**config.mk**
```make
export PLATFORM = asap7
export DESIGN_NAME = cache_ctrl_assoc
export DESIGN_NICKNAME = d
export VERILOG_FILES = /design/src/rtl/cache_ctrl_assoc.sv
export SDC_FILE = /design/constraint.sdc
export NUM_CORES = 1
export LEC_CHECK = 0
export ABC_AREA = 1
export BUFFER_PORTS_ARGS = -buffer_cell BUFx2_ASAP7_75t_R
export CORE_MARGIN = 1.5
export CORE_UTILIZATION = 40
export CORNER = WC
export CTS_CLUSTER_SIZE = 14
export DETAILED_ROUTE_END_ITERATION = 10
export GPL_ROUTABILITY_DRIVEN = 0
export SYNTH_ARGS = -nofsm -noshare
export SYNTH_HDL_FRONTEND = slang
export SYNTH_SLANG_ARGS = --single-unit
```
**constraint.sdc**
```tcl
# times in ps, capacitances in fF
create_clock -name clk -period 748 [get_ports clk]
set_clock_uncertainty 10 [all_clocks]
set_input_delay 112.2 -clock clk [delete_from_list [all_inputs] [get_ports clk]]
set_output_delay 112.2 -clock clk [all_outputs]
set_load 0.5 [all_outputs]
```
**src/rtl/cache_ctrl_assoc.sv**
```systemverilog
// cache_ctrl_assoc
// N-way set-associative, write-back, write-allocate cache controller with
// one data word per line. It uses a req/ack handshake, round-robin
// replacement, full flush (write back dirty lines, then invalidate),
// indirect access (pointer fetched through the cache) and saturating
// hit/miss counters.
//
// Ports:
//   clk, rst_n          clock (rising edge), synchronous active-low reset
//   req, op, indirect   request strobe (sampled in IDLE), op 00 clear,
//                       01 nop, 10 read, 11 write; indirect = addr holds a pointer
//   addr, wdata         request address and write data
//   busy, ack, rdata    busy from acceptance+1 through ack; 1-cycle ack;
//                       read result held until the next ack
//   hit_cnt, miss_cnt   saturating lookup counters
//   mem_req, mem_we     RAM request, 1 = write-back / 0 = fill
//   mem_addr, mem_wdata RAM word address and write-back data
//   mem_rdata, mem_ready fill data and single-cycle RAM completion
module cache_ctrl_assoc #(
   parameter int DATA_W   = 8,
   parameter int ADDR_W   = 8,
   parameter int SET_BITS = 2,
   parameter int WAYS     = 2,
   parameter int CNT_W    = 16
) (
   input  logic              clk,
   input  logic              rst_n,
   input  logic              req,
   input  logic [1:0]        op,
   input  logic              indirect,
   input  logic [ADDR_W-1:0] addr,
   input  logic [DATA_W-1:0] wdata,
   output logic              busy,
   output logic              ack,
   output logic [DATA_W-1:0] rdata,
   output logic [CNT_W-1:0]  hit_cnt,
   output logic [CNT_W-1:0]  miss_cnt,
   output logic              mem_req,
   output logic              mem_we,
   output logic [ADDR_W-1:0] mem_addr,
   output logic [DATA_W-1:0] mem_wdata,
   input  logic [DATA_W-1:0] mem_rdata,
   input  logic              mem_ready
);
   localparam int SETS  = 1 << SET_BITS;
   localparam int TAG_W = ADDR_W - SET_BITS;
   localparam int WAY_W = (WAYS > 1) ? $clog2(WAYS) : 1;

   typedef enum logic [2:0] {
      IDLE, LOOKUP, WRITEBACK, FILL, IND_ADDR, FLUSH_SCAN, FLUSH_WB, RESPOND
   } state_t;

   state_t state, next_state;

   logic [1:0]        op_r;
   logic              ind_r;      // pointer phase pending: lookup is a read into ptr_r
   logic [ADDR_W-1:0] addr_r;
   logic [DATA_W-1:0] wdata_r, ptr_r;
   logic [WAY_W-1:0]  vic;
   logic [SET_BITS-1:0] fs;
   logic [WAY_W-1:0]  fw;

   logic              valid    [SETS][WAYS];
   logic              dirty    [SETS][WAYS];
   logic [TAG_W-1:0]  tag_mem  [SETS][WAYS];
   logic [DATA_W-1:0] data_mem [SETS][WAYS];
   logic [WAY_W-1:0]  rr       [SETS];

   logic [SET_BITS-1:0] set_idx;
   logic [TAG_W-1:0]    tag_in;
   logic                hit, inv_found, rd_op, vdirty, done, last;
   logic [WAY_W-1:0]    hit_way, inv_way, victim, rr_next;
   logic                wr_en, install, wr_dirty;
   logic [WAY_W-1:0]    wr_way;
   logic [DATA_W-1:0]   wr_data;
   logic [ADDR_W-1:0]   ptr_addr;

   assign set_idx = addr_r[SET_BITS-1:0];
   assign tag_in  = addr_r[ADDR_W-1:SET_BITS];
   assign rd_op   = ind_r | (op_r == 2'b10);
   assign done    = mem_req & mem_ready;
   assign last    = (fs == SET_BITS'(SETS-1)) && (fw == WAY_W'(WAYS-1));
   assign rr_next = (rr[set_idx] == WAY_W'(WAYS-1)) ? '0 : rr[set_idx] + 1'b1;

   // Pointer word resized to an address (truncate or zero-extend).
   generate
      if (DATA_W >= ADDR_W) begin : g_trunc
         assign ptr_addr = ptr_r[ADDR_W-1:0];
      end else begin : g_zext
         assign ptr_addr = {{(ADDR_W-DATA_W){1'b0}}, ptr_r};
      end
   endgenerate

   // Tag match and victim selection: lowest invalid way, else round-robin.
   always_comb begin
      hit       = 1'b0;
      hit_way   = '0;
      inv_found = 1'b0;
      inv_way   = '0;
      for (int unsigned w = 0; w < WAYS; w++) begin
         if (valid[set_idx][WAY_W'(w)] && (tag_mem[set_idx][WAY_W'(w)] == tag_in) && !hit) begin
            hit     = 1'b1;
            hit_way = WAY_W'(w);
         end
         if (!valid[set_idx][WAY_W'(w)] && !inv_found) begin
            inv_found = 1'b1;
            inv_way   = WAY_W'(w);
         end
      end
      victim = inv_found ? inv_way : rr[set_idx];
      vdirty = dirty[set_idx][victim];
   end

   // Line array writes: write hit, write-miss install, fill install.
   always_comb begin
      wr_en    = 1'b0;
      install  = 1'b0;
      wr_way   = vic;
      wr_data  = wdata_r;
      wr_dirty = 1'b1;
      case (state)
         LOOKUP: if (!rd_op) begin
            if (hit) begin
               wr_en  = 1'b1;
               wr_way = hit_way;
            end else if (!vdirty) begin
               wr_en   = 1'b1;
               install = 1'b1;
               wr_way  = victim;
            end
         end
         WRITEBACK: if (done && !rd_op) begin
            wr_en   = 1'b1;
            install = 1'b1;
         end
         FILL: if (done) begin
            wr_en    = 1'b1;
            install  = 1'b1;
            wr_data  = mem_rdata;
            wr_dirty = 1'b0;
         end
         default: ;
      endcase
   end

   always_ff @(posedge clk) begin
      if (!rst_n) state <= IDLE;
      else        state <= next_state;
   end

   always_comb begin
      next_state = state;
      busy       = (state != IDLE);
      ack        = (state == RESPOND);
      case (state)
         IDLE: if (req) begin
            case (op)
               2'b00:   next_state = FLUSH_SCAN;
               2'b01:   next_state = RESPOND;
               default: next_state = LOOKUP;
            endcase
         end
         LOOKUP: begin
            if (hit)         next_state = ind_r ? IND_ADDR : RESPOND;
            else if (vdirty) next_state = WRITEBACK;
            else if (rd_op)  next_state = FILL;
            else             next_state = RESPOND;
         end
         WRITEBACK:  if (done) next_state = rd_op ? FILL : RESPOND;
         FILL:       if (done) next_state = ind_r ? IND_ADDR : RESPOND;
         IND_ADDR:   next_state = LOOKUP;
         FLUSH_SCAN: begin
            if (dirty[fs][fw]) next_state = FLUSH_WB;
            else if (last)     next_state = RESPOND;
         end
         FLUSH_WB:   if (done) next_state = FLUSH_SCAN;
         RESPOND:    next_state = IDLE;
         default:    next_state = IDLE;
      endcase
   end

   always_ff @(posedge clk) begin
      if (!rst_n) begin
         for (int unsigned s = 0; s < SETS; s++) begin
            for (int unsigned w = 0; w < WAYS; w++) begin
               valid[SET_BITS'(s)][WAY_W'(w)] <= 1'b0;
               dirty[SET_BITS'(s)][WAY_W'(w)] <= 1'b0;
            end
            rr[SET_BITS'(s)] <= '0;
         end
         op_r      <= '0;
         ind_r     <= 1'b0;
         addr_r    <= '0;
         wdata_r   <= '0;
         ptr_r     <= '0;
         vic       <= '0;
         fs        <= '0;
         fw        <= '0;
         rdata     <= '0;
         hit_cnt   <= '0;
         miss_cnt  <= '0;
         mem_req   <= 1'b0;
         mem_we    <= 1'b0;
         mem_addr  <= '0;
         mem_wdata <= '0;
      end else begin
         case (state)
            IDLE: if (req) begin
               op_r    <= op;
               ind_r   <= indirect & op[1];
               addr_r  <= addr;
               wdata_r <= wdata;
               fs      <= '0;
               fw      <= '0;
            end
            LOOKUP: begin
               vic <= victim;
               if (hit) begin
                  if (hit_cnt != '1) hit_cnt <= hit_cnt + 1'b1;
                  if (rd_op) begin
                     if (ind_r) ptr_r <= data_mem[set_idx][hit_way];
                     else       rdata <= data_mem[set_idx][hit_way];
                  end
               end else if (miss_cnt != '1) begin
                  miss_cnt <= miss_cnt + 1'b1;
               end
            end
            WRITEBACK: if (done) dirty[set_idx][vic] <= 1'b0;
            FILL: if (done) begin
               if (ind_r) ptr_r <= mem_rdata;
               else       rdata <= mem_rdata;
            end
            IND_ADDR: begin
               addr_r <= ptr_addr;
               ind_r  <= 1'b0;
            end
            FLUSH_SCAN: if (!dirty[fs][fw]) begin
               valid[fs][fw] <= 1'b0;
               if (last) begin
                  for (int unsigned s = 0; s < SETS; s++) rr[SET_BITS'(s)] <= '0;
               end else if (fw == WAY_W'(WAYS-1)) begin
                  fw <= '0;
                  fs <= fs + 1'b1;
               end else begin
                  fw <= fw + 1'b1;
               end
            end
            FLUSH_WB: if (done) dirty[fs][fw] <= 1'b0;
            default: ;
         endcase

         // Placed after the case so a write-miss install that follows a
         // write-back re-marks the same line dirty.
         if (wr_en) begin
            valid[set_idx][wr_way] <= 1'b1;
            dirty[set_idx][wr_way] <= wr_dirty;
            if (install) rr[set_idx] <= rr_next;
         end

         // Each RAM transfer raises mem_req from a low cycle, holds it with
         // stable address/data until mem_ready, and drops it the next cycle.
         if (state == WRITEBACK || state == FILL || state == FLUSH_WB) begin
            if (!mem_req) begin
               mem_req <= 1'b1;
               mem_we  <= (state != FILL);
               if (state == FLUSH_WB) begin
                  mem_addr  <= {tag_mem[fs][fw], fs};
                  mem_wdata <= data_mem[fs][fw];
               end else if (state == WRITEBACK) begin
                  mem_addr  <= {tag_mem[set_idx][vic], set_idx};
                  mem_wdata <= data_mem[set_idx][vic];
               end else begin
                  mem_addr <= addr_r;
               end
            end else if (mem_ready) begin
               mem_req <= 1'b0;
            end
         end
      end
   end

   always_ff @(posedge clk) begin
      if (wr_en) begin
         tag_mem[set_idx][wr_way]  <= tag_in;
         data_mem[set_idx][wr_way] <= wr_data;
      end
   end

endmodule

```
==> results of run 1 <==
## power groups by stage
stage | combinational (mW) | sequential, mW | clock, mW
5_1_grt | 1.02 | 0.536 | 0.280
4_1_cts | 0.966 | 0.528 | 0.270
3_5_place_dp | 0.964 | 0.537 | 0
3_3_place_gp | 0.960 | 0.537 | 0
2_1_floorplan | 0.856 | 0.517 | 0
6_report | 0.979 | 0.530 | 0.268
## metrics by stage
step	setup TNS, ps	cells	area, um2
after CTS	0	2062	227.0
after detailed placement	0	2026	219.4
after global placement	0	2026	219.4
after global routing	-17.01	2064	227.9
final	0	2064	227.9
after floorplan	0	1855	215.1
## cell type report
cell class | instances | share of cell area (%)
Multi-Input combinational cell | 1252 | 54.89
Clock inverter | 1 | 0.05117
Tap cell | 170 | 2.175
Inverter | 221 | 4.362
Clock buffer | 35 | 3.269
Sequential cell | 228 | 29.21
Timing Repair Buffer | 157 | 6.045
## placed cells by master (no fill, tap or decap), drive strengths merged, types with 49 or more instances in the layout
master	instances
AO21	246
INV	222
AND3	49
AOI21	143
OA21	101
NOR2	151
DFFHQN	228
OAI21	134
NAND2	227
BUF	192
## per-layer routing
layer / track usage, % / vias up
M7: 0 / -
M6: 0 / 2
M5: 1.447 / 2
M4: 1.947 / 124
M3: 19.64 / 992
M2: 23.35 / 9019
M1: - / 6195
## kinds of logic (layout without fill, tap and decap cells)
logic type / count (synthesis) / count (layout)
AOI/OAI and AO/OA: 679 / 679
and+or+nand+nor: 570 / 570
buffers and inverters: 375 / 414
DFF: 228 / 228
xor gates and xnor gates: 3 / 3
## synthesized netlist by cell type (all sizes together)
cell    instances
AO22            5
OAI22           6
AOI211          2
AO32            4
DFFHQN        228
OR4             3
AO21          246
OA22            1
AND5            3
OAI21         134
OA21          101
NAND2         227
AND2           41
XOR2            3
NAND3           9
AND3           49
AND4           44
AOI21         143
NOR2          151
BUF           154
OR2             8
OA211          28
INV           221
AO221           2
AOI221          7
OR3            26
NOR3            9
## critical path: cells and delay by family (launching register included)
family / cells / cell delay [ps]
buffers and inverters: 3 / 130
DFF: 1 / 139
and+or+nand+nor: 9 / 262
AOI/OAI and AO/OA: 4 / 136
## what timing repair did
action,4_1_cts,5_1_grt
setup buffers,0,2
endpoints found under the setup margin,0,72
resized for setup,0,24
## flip-flops by register name, indices dropped and copies added, names as in the netlist, 16 cells and up, named ones only
name and count:
data_mem 64, hit_cnt 16, miss_cnt 16, tag_mem 48
## how the worst max path moves through the flow
| stage | from | endpoint | slack [ps] | cells after the start |
|---|---|---|---|---|
| 2_1_floorplan | flop | tag_mem[3][4] | 87 | 18 |
| 3_3_place_gp | flop | miss_cnt[1] | 20 | 14 |
| 3_5_place_dp | flop | data_mem[0][8] | 16 | 16 |
| 4_1_cts | flop | data_mem[0][8] | 8 | 16 |
| 5_1_grt | flop | tag_mem[3][8] | -5 | 16 |
| 6_report | flop | tag_mem[3][8] | 15 | 16 |
==> impl_results.md, run 1 <==
- Row count: 85
- Clock-pin slew on the worst setup and hold paths: roughly 20 ps
- Iter 0 DRT Violations: approximately 300
- Drt drc: 0
- Final hold violation count: 0
- Final Total Pwr: 1.778 mW
- Detailed Place HPWL: 3976 um
- XOR/XNOR Fraction of Synth Area: 0.2237%
- Worst Path Required: 839 ps
- NumNets Final: 1911
- GRT Total Usage: 9.591%
- Worst min-delay path category: in2reg
- Routed M4 length: 533 um
- Worst Path Max Fanout: 34
- TritonCTS buffer count: 20
- Slew HR: 14.92%
- # setup viols final: 0
- Max stage delay on crit path: 139 ps
- Gate power share: 55.1%
- Area delta synth->final: 5.979%
- Multi-input gate area: between 100 and 150 um2
- Hold Path Origin: wdata[6]
- Max Clk Rate: between 1000 and 1500 MHz
- Hold endpoint: wdata_r[6]
- Post-Route WL: 5582 um
- Power per cell area: 7799 mW/mm2
- CP startpoint kind: flop
- Synth area leader: DFFHQNx1
- Hold path depth: 2
- Slowest stage cell, crit path: DFFHQNx3
- Ports: 91
- CTS tree: built
- Internal power: 1.006 mW
- Setup slack at placement: 16.43 ps
- Ant. Diodes: 0
- Clock Latency Late Sink: 127 ps
- Crit path kind: reg2reg
- Psw: 0.7688 mW
- Hold Buf Count CTS: 0
- Routed vias/inst: 7.914
- Net Sw Frac: 43.25%
- Initial Util: 40.46%
- H-tree depth: 1
- Chip Height: 26.19 um
- Simple-Gate Fraction of Synth Area: 24.65%
- #FFs+latches synth: around 230
- Syn Area/Cell: 0.1159 um2
- Mapped Area: around 220 um2
- Worst-case clock buffer depth: 3
- CTS Root Cell: BUFx8
- Post-route ant nets: 0
- Max VDD drop: 0.002442 V
- Clock sink count: 228
- Total gr overflow: 0
- Adder-cell share of the synthesized area: 0%
- Seq/Total Area, Yosys: 30.91%
- Synth unique cells: 38
- Largest net degree at the start of global routing: 65
- Syn nets: ~1900
- Fin. max-slew vios: 0
- Status: completed
- Total iterations of the first detailed-routing run: 4
- M3 wire length: 2675 um
- Largest family of logic cells by synthesized area: compound AO/OA/AOI/OAI gates
- Final period util: a little over nine tenths
- R2r worst-path depth: 16
- Fraction of layout cells with a size suffix above 1: 21.49%
- Synth top area share: 30.91%
- Synth area leaders: DFFHQNx1, AO21x1, NAND2x1
- RSZ-0062 raised after global routing: true
- Type of destination of the critical path: flop
- Worst slew pin tran: 272.3 ps
- Util after Layout: 42.87%
- Clock share of power: between 10% and 20%
- Die width: between 20 and 30 um
- Fillers: approximately 2700
- Number of global-route vias before repair: 14380
- Detailed-route wire length per cell: 2.704 um
- Fin crit period: 733.4 ps
- Reg2Reg Capture Point: tag_mem[3][8]
- Cells after Synth: 1855
- Critical-path cell list: BUFx12f -> NAND2x1 -> AOI21x1 -> OAI21x1 -> NAND2x1 -> NOR2x1 -> NAND2x1 -> NOR2x1 -> NOR2x1 -> OAI21x1 -> INVx3 -> NAND2x1 -> OR3x1 -> BUFx10 -> NOR2x1 -> AOI21x1
- Core area: 531.7 um2
- WHS: 27.11 ps
- Setup ws final: 14.59 ps
- Seq. cell area: roughly 67 um2
- First-pass GRT wire length: ~8300 um
- Ys Warns: 1
- Seq pwr share: 29.8%
- Wire length on M2: 2236 um
- Lkg Pwr: about 2900 nW
- Maxcap violations: 0
- R2R setup slack: between 10 and 15 ps
- IO buf count: 90
- Post-synthesis compound-gate area fraction: 33.30%
- DR vias: between 15000 and 20000
- Crit path DAT: between 800 and 900 ps
- Die area: 685.8 um2
(Power assumes the default switching activity.)
==> run 2: changes to the inputs <==
- BUFFER_PORTS_ARGS: -buffer_cell BUFx2_ASAP7_75t_R -> -buffer_cell BUFx4_ASAP7_75t_R
==> impl_results.md, run 2 (synthesis results as in run 1) <==
- GR Util M2: a little under a quarter
- Crit path DAT: around 800 ps
- Setup ws final: 18.03 ps
- Multi-input gate area: 125.2 um2
- Die width: 26.19 um
- Final Total Pwr: around 1.8 mW
- Drt drc: 0
- Reg with most FFs: data_mem
- Hold path depth: 2
- Final instance area: ~230 um2
- Seq. cell area: ~67 um2
- Largest regs: data_mem x64, tag_mem x48
- Post-route ant nets: 0
- Row count: 85
- Worst Path Required: 838 ps
- Type of destination of the critical path: flop
- Lkg Pwr: between 3000 and 4000 nW
- Fillers: 2740
- Worst slew pin tran: about 270 ps
- RSZ-0062 raised after global routing: false
- Total gr overflow: 0
- Most frequent cells in the layout: AO21x1, DFFHQNx1, INVx1
- Number of global-route vias before repair: 14470
- GRT Total Usage: 9.605%
- Status: completed
- IO buf count: 90
- Power per cell area: between 7000 and 8000 mW/mm2
- Clock sink count: 228
- Initial Util: 40.46%
- Max Clk Rate: 1370 MHz
- First-pass GRT wire length: 8307 um
- TritonCTS buffer count: 20
- Worst-case clock buffer depth: 3
- Max VDD drop: approximately 0.0020 V
- H-tree depth: 1
- Largest net degree at the start of global routing: 65
- Routed vias/inst: between 7 and 8
- Final period util: 97.59%
- M3 Use GR: 19.38%
- CTS tree: built
- Clock-pin slew on the worst setup and hold paths: 20 ps
- CTS Root Cell: BUFx8
- Fin crit period: 730.0 ps
- Slew HR: 15.68%
- Fin. max-slew vios: 0
- NumNets Final: 1935
- Core area: ~530 um2
- Setup slack at placement: 4.358 ps
- # setup viols final: 0
- Leading cell type in the layout, fill and taps excluded: AO21x1
- Crit path kind: reg2reg
- Setup TNS: 0 ps
- R2r worst-path depth: 18
- Die area: 685.8 um2
- Ant. Diodes: 0
- Worst Path Max Fanout: 17
- Post-DP Area: 223.5 um2
- Final hold violation count: 0
- Detailed-route wire length per cell: 2.667 um
- Chip Height: between 20 and 30 um
- Post-Route WL: between 5000 and 6000 um
- Fraction of layout cells with a size suffix above 1: 22.58%
- Max FFs per register: 64
- Global Route M4 Usage: 1.902%
- CP startpoint kind: flop
- Clock Latency Late Sink: 131 ps
- Area delta synth->final: 8.060%
- DR vias: around 16000
- Iter 0 DRT Violations: 278
- Total iterations of the first detailed-routing run: 4
- Detailed Place HPWL: 4002 um
- GRT busiest layer: M2
- Maxcap violations: 0
- Worst min-delay path category: in2reg
- Ports: 91
-- run 2: cell count changes in the layout (fill, tap and decap cells not counted), moves of 2 or more --
cell     change
BUFx12f      -3
BUFx5        -2
BUFx6f       +7
BUFx3        +7
BUFx4       +90
BUFx10       -2
BUFx2       -74
-- run 2: through the flow --
stage | utilization (%) | hold slack (ps) | std cells
after floorplan | - | 66.63 | 1855
after global placement | 42.03 | 68.13 | 2043
after detailed placement | 42.03 | 70.44 | 2043
after CTS | 43.51 | 27.87 | 2080
after global routing | 43.72 | 24.64 | 2088
final | 43.72 | 33.83 | 2088
-- run 2: power by group --
group,internal (mW),switching [mW]
clock,0.150,0.114
combinational,0.413,0.577
sequential,0.448,0.0827
total,1.01,0.773
-- run 2: cell type report --
class	count	area share, %
flip-flops and latches	228	28.65
inverters	221	4.272
clock inverters	2	0.3011
repair buffers	181	7.735
well taps	170	2.133
multi-input cells	1252	53.88
clock buffers	34	3.030
-- run 2: worst paths after layout --
path,startpoint,end,slack (ps)
worst max-delay path,flop,data_mem[1][11],18
worst min-delay path,wdata[4],wdata_r[4],34
worst max register to register,flop,data_mem[1][11],18
worst min register to register,hit_cnt[15],hit_cnt[15],70
-- run 2: layer usage --
metal,vias to the layer above,wire length (um)
M6,0,0
M2,9001,2209
M3,980,2652
M7,-,0
M1,6243,-
M4,104,550
M5,0,155
-- run 2: worst max-delay path, cell delays in order, from the launching register on --
cell	delay, ps
DFFHQNx3	128
BUFx12f	46
BUFx6f	38
NOR2x1	24
INVx1	20
AOI21x1	28
OAI21x1	22
NAND2x1	28
NAND2x1	23
NOR2x1	27
NAND2x1	25
NAND2x1	24
OAI21x1	37
INVx3	30
NAND2x2	22
OR3x1	56
BUFx6f	43
BUFx2	42
AOI21x1	19
-- run 2: what timing repair did --
action                     in CTS  in global routing
setup buffers                   1                  8
hold endpoints to repair        0                  0
pin swaps                       0                  3
gates resized for setup         1                 15
hold buffers                    0                  0
setup endpoints to repair       5                 71
